`src/rtl/lsu_pkg.sv`:
```
// lsu_pkg: shared types and codes for the load/store unit.
package lsu_pkg;
  typedef enum logic [1:0] {IDLE, ACCESS, RESP} state_t;
  localparam logic [2:0] WB_ALU = 3'b000;
  localparam logic [2:0] WB_LW  = 3'b001;
  localparam logic [2:0] WB_LB  = 3'b010;
  localparam logic [2:0] WB_LH  = 3'b011;
  localparam logic [2:0] WB_LBU = 3'b100;
  localparam logic [2:0] WB_LHU = 3'b101;
  localparam logic [2:0] F3_B  = 3'b000;
  localparam logic [2:0] F3_H  = 3'b001;
  localparam logic [2:0] F3_W  = 3'b010;
  localparam logic [2:0] F3_BU = 3'b100;
  localparam logic [2:0] F3_HU = 3'b101;
  localparam logic [1:0] CAUSE_NONE     = 2'b00;
  localparam logic [1:0] CAUSE_MISALIGN = 2'b01;
  localparam logic [1:0] CAUSE_TIMEOUT  = 2'b10;
  localparam logic [1:0] CAUSE_ILLEGAL  = 2'b11;
  function automatic logic [2:0] wb_code(input logic [2:0] f3);
    return f3 == F3_B ? WB_LB : f3 == F3_H ? WB_LH : f3 == F3_W ? WB_LW :
           f3 == F3_BU ? WB_LBU : f3 == F3_HU ? WB_LHU : WB_ALU;
  endfunction
endpackage

```
`src/rtl/lsu_lane_align.sv`:
```
// lsu_lane_align: byte-lane strobes, replicated store data and access legality checks.
module lsu_lane_align
  import lsu_pkg::*;
(
  input  logic [2:0]  funct3,
  input  logic        store,
  input  logic [1:0]  off,
  input  logic [31:0] wdata,
  output logic [3:0]  strb,
  output logic [31:0] wdata_rep,
  output logic        misaligned,
  output logic        illegal
);
  always_comb begin
    illegal    = !(funct3 inside {F3_B, F3_H, F3_W, F3_BU, F3_HU}) || (store && funct3[2]);
    misaligned = funct3[1:0] == 2'b01 ? off[0] : funct3[1:0] == 2'b10 ? |off : 1'b0;
    strb       = funct3[1:0] == 2'b00 ? 4'b0001 << off : funct3[1:0] == 2'b01 ? 4'b0011 << off : 4'b1111;
    wdata_rep  = funct3[1:0] == 2'b00 ? {4{wdata[7:0]}} : funct3[1:0] == 2'b01 ? {2{wdata[15:0]}} : wdata;
  end
endmodule

```
`src/rtl/lsu_ctrl.sv`:
```
// lsu_ctrl: sequences one load/store on a wait-stated memory port, stalling the PC meanwhile.
module lsu_ctrl
  import lsu_pkg::*;
#(
  parameter int TIMEOUT = 15
) (
  input  logic        clk,
  input  logic        rst,
  input  logic        req_valid,
  input  logic        req_store,
  input  logic [2:0]  req_funct3,
  input  logic [31:0] req_addr,
  input  logic [31:0] req_wdata,
  output logic        stall,
  output logic        mem_req,
  output logic        mem_we,
  output logic [31:0] mem_addr,
  output logic [3:0]  mem_wstrb,
  output logic [31:0] mem_wdata,
  input  logic        mem_ready,
  input  logic [31:0] mem_rdata,
  output logic [31:0] ld_data,
  output logic [2:0]  wb_sel,
  output logic        wb_en,
  output logic        fault,
  output logic [1:0]  fault_cause
);
  localparam logic [7:0] TO = TIMEOUT[7:0];
  state_t state, state_n;
  logic [7:0] cnt;
  logic [31:0] addr_q;
  logic st_q;
  logic [2:0] wb_q;
  logic [3:0] strb;
  logic [31:0] wdata_rep;
  logic misaligned, illegal, accept, reject, done, expire;
  lsu_lane_align u_align (
    .funct3(req_funct3),
    .store(req_store),
    .off(req_addr[1:0]),
    .wdata(req_wdata),
    .strb(strb),
    .wdata_rep(wdata_rep),
    .misaligned(misaligned),
    .illegal(illegal)
  );
  always_comb begin
    accept = state == IDLE && req_valid && !misaligned && !illegal;
    reject = state == IDLE && req_valid && (misaligned || illegal);
    done   = state == ACCESS && mem_ready;
    expire = state == ACCESS && !mem_ready && cnt == TO;
  end
  always_ff @(posedge clk or posedge rst)
    if (rst) state <= IDLE;
    else state <= state_n;
  // A completed access wins over the timeout when ready arrives on the last allowed cycle
  always_comb begin
    state_n = accept ? ACCESS : done ? RESP : expire ? IDLE : state == RESP ? IDLE : state;
  end
  always_comb begin
    stall   = !rst && (accept || state == ACCESS);
    mem_req = state == ACCESS;
    mem_we  = state == ACCESS && st_q;
    mem_addr = {addr_q[31:2], 2'b00};
    wb_en   = state == RESP && !st_q;
    wb_sel  = wb_en ? wb_q : WB_ALU;
  end
  always_ff @(posedge clk or posedge rst)
    if (rst) begin
      addr_q      <= '0;
      st_q        <= 1'b0;
      wb_q        <= WB_ALU;
      mem_wstrb   <= '0;
      mem_wdata   <= '0;
      cnt         <= '0;
      ld_data     <= '0;
      fault       <= 1'b0;
      fault_cause <= CAUSE_NONE;
    end else begin
      if (accept) begin
        addr_q    <= req_addr;
        st_q      <= req_store;
        wb_q      <= wb_code(req_funct3);
        mem_wstrb <= req_store ? strb : 4'b0000;
        mem_wdata <= req_store ? wdata_rep : 32'b0;
      end
      cnt <= accept ? 8'd0 : (state == ACCESS && !mem_ready) ? cnt + 8'd1 : cnt;
      if (done && !st_q) ld_data <= mem_rdata >> {addr_q[1:0], 3'b000};
      fault <= reject || expire;
      if (reject || expire) fault_cause <= expire ? CAUSE_TIMEOUT : illegal ? CAUSE_ILLEGAL : CAUSE_MISALIGN;
    end
endmodule

```
`config.mk`:
```
export PLATFORM = ihp-sg13g2
export DESIGN_NAME = lsu_ctrl
export DESIGN_NICKNAME = d
export VERILOG_FILES = /design/src/rtl/lsu_pkg.sv /design/src/rtl/lsu_lane_align.sv /design/src/rtl/lsu_ctrl.sv
export SDC_FILE = /design/constraint.sdc
export NUM_CORES = 1
export LEC_CHECK = 0
export ABC_AREA = 1
export BUFFER_PORTS_ARGS = -buffer_cell sg13g2_buf_2
export CELL_PAD_IN_SITES_DETAIL_PLACEMENT = 2
export CELL_PAD_IN_SITES_GLOBAL_PLACEMENT = 2
export CORE_MARGIN = 20
export CORE_UTILIZATION = 30
export DETAILED_ROUTE_END_ITERATION = 6
export PLACE_DENSITY_LB_ADDON = 0.1
export SLEW_MARGIN = 20
export SYNTH_ARGS = -nofsm -noshare
export SYNTH_HDL_FRONTEND = slang
export SYNTH_SLANG_ARGS = --single-unit
```
`constraint.sdc`:
```
create_clock -name clk -period 5.4 [get_ports clk]
set_input_delay 0 -clock clk [delete_from_list [all_inputs] [get_ports clk]]
set_output_delay 0 -clock clk [all_outputs]
set_load 0.01 [all_outputs]
```
# Word-level counts from Yosys, hierarchy flattened
# Cells that the tools add are included.
[word_totals] output_inout_bits=110 reg_bits=117 in_bits=104 elab_cells=74
[op_classes] n_addsub=1 n_mux=22 eq_ne=9 reduce_logical=29 shift=3
[op_table] op="$mux W32" count=3
[op_table] op="$shr A32 B5 Y32" count=1
[op_table] op="$mux W3" count=6
[op_table] op="$mux W8" count=2
[op_table] op="$logic_and A1 B1 Y1" count=12
[op_table] op="$mux W2" count=6
[op_table] op="$mux W4" count=3
[op_table] op="$add A8 B1 Y8 const B" count=1
[op_table] op="$eq A8 B4 Y1 const B" count=1
[op_table] op="$eq A3 B3 Y1 const B" count=2
[op_table] op="$logic_not A1 Y1" count=6
[op_table] op="$reduce_bool A5 Y1" count=1
[op_table] op="$eq A2 B1 Y1 const B" count=2
[op_table] op="$eq A2 B2 Y1 const B" count=2
[op_table] op="$logic_not A2 Y1" count=2
[op_table] op="$logic_or A1 B1 Y1" count=4
[op_table] op="$reduce_bool A4 Y1" count=1
[op_table] op="$shl A1 B2 Y4 const A" count=1
[op_table] op="$shl A2 B2 Y4 const A" count=1
[op_table] op="$eq A3 B1 Y1 const B" count=1
[op_table] op="$eq A3 B2 Y1 const B" count=1
[op_table] op="$logic_not A3 Y1" count=1
[op_table] op="$mux W1" count=2
[op_table] op="$reduce_bool A2 Y1" count=1
[op_table] op="$reduce_or A2 Y1" count=1

# Longest topological paths before layout
# Gate-level depths: netlist of run 1.
[depth] depth_word=8 mapped_depth=10 depth_no_buf=7

# Cells and area by module
# From an unflattened synthesis of run 1, not the netlist that was laid out.
[hier_totals] cells_unflattened=680 hier_area_um2=10779.3
[modules_own_cells] mod="lsu_ctrl" area_per_inst_um2=9941.1 n_inst=1 seq_area_each_um2=5731.7 cells_each=594
[modules_own_cells] mod="lsu_lane_align" area_per_inst_um2=838.3 n_inst=1 seq_area_each_um2=0.0 cells_each=86

# Worst setup path before layout of run 1
# Ideal clock, no wire load.
[synth_timing] path_type="flip-flop to flip-flop" startpoint="register state[0]" endpoint="register ld_data[10]" setup_ns=0.122 slack_ns=4.408 required_ns=5.278 period_less_slack_ns=0.992 path_buffers=2 t_arrival_ns=0.870 path_stages_with_launch=8 cell_sequence="dfrbpq_1 inv_2 nor2_2 nand2_1 nor2_1 buf_4 buf_4 mux2_1"
[synth_via] elab_chain_cells=3
[synth_lines] item="from (decl)" line_no="lsu_ctrl.sv:29" text="state_t state, state_n;"
[synth_lines] item="from (signal assigned)" line_no="lsu_ctrl.sv:55" text="else state <= state_n;"
[synth_lines] item="$eq A2 B1 Y1"
[synth_lines] item="via mem_req" line_no="lsu_ctrl.sv:15" text="output logic mem_req,"
[synth_lines] item="$logic_and A1 B1 Y1" line_no="lsu_ctrl.sv:50" text="done = state == ACCESS && mem_ready;"
[synth_lines] item="$logic_and A1 B1 Y1" line_no="lsu_ctrl.sv:88" text="if (done && !st_q) ld_data <= mem_rdata >> {addr_q[1:0], 3'b000};"
[synth_lines] item="to (signal assigned)" line_no="lsu_ctrl.sv:88"
[synth_lines] item="to (decl)" line_no="lsu_ctrl.sv:22" text="output logic [31:0] ld_data,"
# The timed path passes the listed nets, and every way through them passes these cells.
# A chain may end at the register's enable or synchronous reset.

# Worst setup path in the final report of run 1
[layout_timing] startpoint="input req_funct3[1]" endpoint="register addr_q[31]"
[layout_via] elab_chain_cells=6 word_cells_on_any_way=16 classes_between="6 x eq/ne; 2 x mux; 8 x reduce/logical"
[layout_lines] item="from (decl)" line_no="lsu_ctrl.sv:11" text="input logic [2:0] req_funct3,"
[layout_lines] item="$eq A3 B1 Y1 (tied with other cells)" line_no="lsu_lane_align.sv:15" text="illegal = !(funct3 inside {F3_B, F3_H, F3_W, F3_BU, F3_HU}) || (store && funct3[2]);"
[layout_lines] item="$reduce_bool A5 Y1 or $mux W1 (tied branches)" line_no="lsu_lane_align.sv:15, lsu_lane_align.sv:16"
[layout_lines] item="$logic_not A1 Y1 or $mux W1 (tied branches)" line_no="lsu_lane_align.sv:15, lsu_lane_align.sv:16"
[layout_lines] item="$logic_or A1 B1 Y1 or $logic_not A1 Y1 (tied branches)" line_no="lsu_lane_align.sv:15, lsu_ctrl.sv:48"
[layout_lines] item="$logic_not A1 Y1 or $logic_and A1 B1 Y1 (tied branches)" line_no="lsu_ctrl.sv:48" text="accept = state == IDLE && req_valid && !misaligned && !illegal;"
[layout_lines] item="$logic_and A1 B1 Y1 *" line_no="lsu_ctrl.sv:48"
[layout_lines] item="to (signal assigned)" line_no="lsu_ctrl.sv:81" text="addr_q <= req_addr;"
[layout_lines] item="to (decl)" line_no="lsu_ctrl.sv:31" text="logic [31:0] addr_q;"
# Every way passes the cells marked *; elsewhere a longest branch is shown, timed or not.

==> results of run 1 <==
registers in the layout, summed over array words and instances (netlist names):
register / cells
mem_wstrb: 4
mem_wdata: 32
fault_cause: 2
state: 2
wb_q: 3
st_q: 1
addr_q: 32
cnt: 8
ld_data: 32
fault: 1
what timing repair did:
item | CTS | global route
hold endpoints to repair | 106 | 0
endpoints found under the setup margin | 0 | 0
hold buffers | 104 | 0
cell type report:
class / count / area (µm²) / area share (%)
clock buffers: 49 / 1500 / 9.54
clock inverters: 11 / 59.9 / 0.380
inverters: 79 / 443 / 2.81
multi-input cells: 439 / 3870 / 24.5
flip-flops and latches: 117 / 5730 / 36.3
tie cells: 2 / 14.5 / 0.0920
repair buffers: 389 / 4150 / 26.3
cell usage in the layout, fill, tap and decap left out, types with 2 or more instances in the layout:
cell and count:
buf_2 211, nand2_1 158, o21ai_1 127, dfrbpq_1 117, dlygate4sd3_1 104, inv_1 85, buf_1 74, nand3_1 46
buf_8 33, nand2b_1 31, buf_16 16, nor2_1 10, a21o_1 10, nand4_1 9, mux2_1 8, nand3b_1 8
a21oi_1 7, nor3_1 6, nor2b_1 6, inv_2 4, and2_1 3, nor4_1 2, nor3_2 2, tielo 2
power by group:
part	switching [mW]	internal, mW	total, mW
sequential	0.151	1.70	1.85
clock	0.362	0.883	1.25
combinational	0.551	0.464	1.01
per-stage QoR:
stage	cell area, µm²	std cells	hold WS (ns)
global route	15800	1086	0.0195
finish	15800	1086	0.0243
CTS	15800	1086	0.00729
global placement	12500	922	0.175
floorplan	11100	713	0.0353
detailed placement	12500	922	0.180
metal layers:
| layer | routed length, µm | global-route usage [%] | share of wire [%] |
|---|---|---|---|
| Metal5 | 6 | 0 | 0.017 |
| Metal3 | 14800 | 13.0 | 42 |
| Metal4 | 234 | 0.113 | 0.67 |
| Metal2 | 20100 | 22.4 | 57 |
critical path, cell delays in order:
cell	delay, ns
dlygate4sd3_1	0.34
buf_2	0.12
inv_2	0.09
buf_1	0.17
nor3_1	0.13
a21oi_1	0.06
nand3_1	0.13
buf_1	0.14
buf_1	0.16
buf_1	0.17
buf_1	0.18
buf_1	0.19
buf_1	0.20
nand2_1	0.11
o21ai_1	0.06
cell families after synthesis:
| logic type | share of synthesized area (%) |
|---|---|
| muxes | 1.31 |
| DFF | 51.7 |
| other | 0.0655 |
| AOI/OAI and AO/OA | 12.2 |
| xor gates and xnor gates | 0.262 |
| buffers and inverters | 13.3 |
| and+or+nand+nor | 21.1 |
worst min path at each step:
stage | startpoint | end | slack (ns) | depth (start not counted)
finish | mem_rdata[17] | ld_data[17]$_DFFE_PP0P_ | 0.02 | 5
floorplan | rst | stall | 0.04 | 1
CTS | req_wdata[26] | mem_wdata[26]$_DFFE_PP0P_ | 0.007 | 5
global route | mem_rdata[20] | ld_data[12]$_DFFE_PP0P_ | 0.02 | 4
detailed placement | req_addr[12] | addr_q[12]$_DFFE_PP0P_ | 0.18 | 3
global placement | rst | stall | 0.17 | 3
==> metrics.yaml, run 1 <==
cells_and_area:
  areaGrowthSynthToFinish_pct: 42.3
  drive_above_1_share_pct: 24.8
  num_antenna_cells: 0
  utilization_pct: 43.5
  nFillCells: 2397
  nets: 1181
global_routing:
  track_usage_pct: 8.60
  grt_first_pass_wirelength_mm: 52.8
  grt_max_degree: 17
  grt_overflow: 0
  grt_pass1_vias: 6837
  grt_antenna_before_repair: 0
setup_path:
  critical_path_class: "primary input to flip-flop"
  cp_max_fo: 8
  r2r-end: "addr_q[31]$_DFFE_PP0P_"
  crit_start: "req_funct3[1]"
  arrival_ns: 2.27
  cp-start-kind: "primary input"
  rrSetupSlack_ns: 3.48
  worstRegToRegCells: 11
  critPathCapture: "addr_q[31]$_DFFE_PP0P_"
  critPathRequiredTime_ns: 5.63
  r2r-start: "state[1]$_DFFE_PP0P_"
  cp-end-kind: "flip-flop"
power:
  ir_worst_vdd_mv: 3.04
  p_total_mw: 4.11
  power.density_nw_per_um2: 261
  p_leak_nw: 1380
flow_run:
  cap_violations: 0
logic_synthesis:
  synth_common_cells: "158 x nand2_1, 127 x o21ai_1, 117 x dfrbpq_1"
  synthCells: 712
  yosysUniqueCellTypes: 31
  yosys.cell_count.top_type: "nand2_1"
  synth_seq_area_share_pct: 51.7
  syn_area_per_cell_um2: 15.6
  yosys_warnings: 1
  netlist.area_leader.share_pct: 51.7
  synthTopCellsByArea: "dfrbpq_1 52%, o21ai_1 10%, nand2_1 10%, nand3_1 3.8%, inv_1 3.6%"
  synth_top_flop_cell: "dfrbpq_1"
  yosys_register_bits: 117
  yosys.area.top_type: "dfrbpq_1"
  syn_area_um2: 11100
sta:
  maxSlewHeadroom_pct: 89.3
  drv_fanout: 1
  post-route-min-period_ns: 2.03
  finalSetupTns_ns: 0
  min_period_over_period_pct: 37.7
  setup_viol: 0
  rsz0062_at_grt: "no"
  hold_viol: 0
  slew_violations: 0
  setup_ws_ns: 3.37
  fmax_ghz: 0.492
  clock_skew_ns: 0.00475
  worst_pin_slew_ns: 0.267
cts:
  clock_tree.root_cell: "buf_8"
  cts_buffers: 49
  cts_resized: 0
  clk_pin_slew_ns: 0.02
  cts_tree: "built"
  clockBufferDepth: 3
  clkSinkCount: 117
  htree_levels: 5
  clk_latency_ns: 0.37
  post-cts-setup-buffers: 0
status:
  status: "finished with violations"
  violations: "max-fanout violations"
floorplanning:
  taps: 0
  die_x_um: 232
  ios: 214
  die_h_um: 232
  coreArea_um2: 36300
  rows: 50
  dieArea_um2: 53900
  initial_core_util_pct: 30.5
detailed_routing:
  vias: 5992
  drt-vias-per-instance: 5.52
  drt-total-wl_mm: 35.2
  ant_nets: 0
  first_iter_violations: 262
  dr.pass1.iters: 4
  avgRoutedWirePerCell_um: 32.4
  drc: 0
placed_design:
  io_buffers: 211
  place_congestion: 0.580
  pre_cts_slack_ns: 3.38
  hpwlAfterDp_mm: 26.6
hold_path:
  holdCritPathClass: "primary input to flip-flop"
(Power assumes the default switching activity.)
==> run 2, diff against run 1 <==
- CORE_UTILIZATION: 30 -> 29
- clock period: 5.4 -> 1.7 ns (I/O delays scaled with it)
==> run 2 against run 1 <==
The run still ends with max-fanout violations unresolved. Register-to-register slack got worse by 3.2 ns. Clock power increased to 3.1 times the previous value. Worst hold slack got worse by 0.0052 ns. Utilization decreased by 1.1 points. Final area increased by 0.89%. Clock-buffer cell count unchanged.
==> metrics.yaml, run 2 (synthesized netlist as in run 1, its figures left out) <==
cts:
  cts_tree: "built"
  clk_pin_slew_ns: 0.02
  htree_levels: 5
  clockBufferDepth: 3
  clk_latency_ns: 0.36
  cts_buffers: 49
  clock_tree.root_cell: "buf_8"
  clkSinkCount: 117
global_routing:
  grt_overflow: 0
  track_usage_pct: 8.26
  grt_first_pass_wirelength_mm: 51.4
  grt_max_degree: 17
  grt_antenna_before_repair: 0
  grt_pass1_vias: 6815
setup_path:
  critPathRequiredTime_ns: 1.70
  rrSetupSlack_ns: 0.26
  arrival_ns: 1.52
  critical_path_class: "flip-flop to primary output"
  cp-end-kind: "primary output"
  cp_max_fo: 7
  cp-start-kind: "flip-flop"
detailed_routing:
  vias: 6073
  first_iter_violations: 277
  drc: 0
  dr.pass1.iters: 4
  ant_nets: 0
  avgRoutedWirePerCell_um: 31.8
  drt-total-wl_mm: 35.0
  drt-vias-per-instance: 5.52
floorplanning:
  dieArea_um2: 55500
  ios: 214
  die_h_um: 235
  taps: 0
  initial_core_util_pct: 29.5
  coreArea_um2: 37600
  rows: 51
  die_x_um: 235
sta:
  min_period_over_period_pct: 89.5
  finalSetupTns_ns: 0
  setup_viol: 0
  worst_pin_slew_ns: 0.254
  drv_fanout: 1
  rsz0062_at_grt: "no"
  slew_violations: 0
  hold_viol: 0
  clock_skew_ns: 0.00531
  post-route-min-period_ns: 1.52
  fmax_ghz: 0.657
  maxSlewHeadroom_pct: 89.9
placed_design:
  place_congestion: 0.552
  dp.cells: 934
  hpwlAfterDp_mm: 26.5
  io_buffers: 211
  post_dp_cell_area_um2: 12600
power:
  power.density_nw_per_um2: 820
  combPwrFrac_pct: 24.9
  swShare_pct: 25.7
  intPower_mw: 9.69
  switching_power_mw: 3.36
  pwr-share-seq_pct: 45.1
  ir_worst_vdd_mv: 9.54
  clkPwrFrac_pct: 30.0
  p_leak_nw: 1450
flow_run:
  cap_violations: 0
status:
  status: "finished with violations"
  violations: "max-fanout violations"
hold_path:
  holdCritPathClass: "primary input to flip-flop"
cells_and_area:
  stdcell_count: 1100
  num_antenna_cells: 0
  nets: 1195
  final_cell_area_um2: 15900
  top_regs: "addr_q (32), ld_data (32), mem_wdata (32)"
  drive_above_1_share_pct: 25.2
  final_common_cell: "buf_2"
  areaGrowthSynthToFinish_pct: 43.6
  final_cell_mix: "217 x buf_2, 158 x nand2_1, 127 x o21ai_1"
## run 2: cell count changes in the layout (fill, tap and decap cells not counted)
cell	delta
inv_2	+1
dlygate4sd3_1	+2
buf_2	+6
buf_1	+5
inv_1	-1
buf_4	+1
## run 2: metrics by stage
step / hold WS, ns / utilization, % / power (mW) / setup WS, ns
finish: 0.0192 / 42.4 / 13.1 / 0.179
floorplan: 0.0353 / - / 7.53 / 0.466
CTS: 0.0000774 / 42.3 / 13.2 / 0.0242
global placement: 0.175 / 33.6 / 8.83 / 0.405
detailed placement: 0.183 / 33.6 / 8.95 / 0.313
global route: 0.00936 / 42.4 / 13.8 / 0.00542
## run 2: what timing repair did
action	in CTS	in global routing
hold endpoints to repair	107	0
gates resized for setup	0	2
setup buffers	0	0
hold buffers	106	0
endpoints found under the setup margin	0	1
## run 2: path summary, 6_finish.rpt
path,startpoint,to,cells past startpoint
hold / removal,mem_rdata[16],ld_data[8]$_DFFE_PP0P_,4
max in group asynchronous,rst,mem_wdata[8]$_DFFE_PP0P_,5
setup / recovery,state[1]$_DFFE_PP0P_,stall,8
hold reg to reg,mem_wstrb[3]$_DFFE_PP0P_,mem_wstrb[3]$_DFFE_PP0P_,2
min in group asynchronous,rst,ld_data[23]$_DFFE_PP0P_,3
setup reg to reg,addr_q[0]$_DFFE_PP0P_,ld_data[5]$_DFFE_PP0P_,8
## run 2: area by class of cell
type,instances,area [µm²]
flip-flops and latches,117,5730
multi-input cells,439,3870
inverters,79,445
clock inverters,11,59.9
repair buffers,403,4290
fillers,2507,21700
clock buffers,49,1500
tie cells,2,14.5
## run 2: per-layer routing
layer	share of wire, %	wire (µm)	vias to the layer above	global-route usage [%]
Metal2	57	20100	2879	21.8
Metal3	41	14500	62	12.1
Metal5	0	0	-	0
Metal4	1.3	450	0	0.214
Metal1	-	-	3132	-
## run 2: power by group through the flow
stage | clock [mW] | sequential (mW) | combinational (mW)
2_1_floorplan | 0 | 5.88 | 1.65
3_3_place_gp | 0 | 5.91 | 2.92
3_5_place_dp | 0 | 5.92 | 3.03
4_1_cts | 3.98 | 5.91 | 3.29
5_1_grt | 4.14 | 6.00 | 3.62
6_report | 3.92 | 5.88 | 3.25
## run 2: critical path, stage by stage (launching register included)
cell and delay [ns]:
dfrbpq_1 0.21, inv_1 0.06, and3_1 0.16, nand3_1 0.14, buf_2 0.14, buf_1 0.10
buf_2 0.13, a21oi_1 0.11, buf_2 0.11
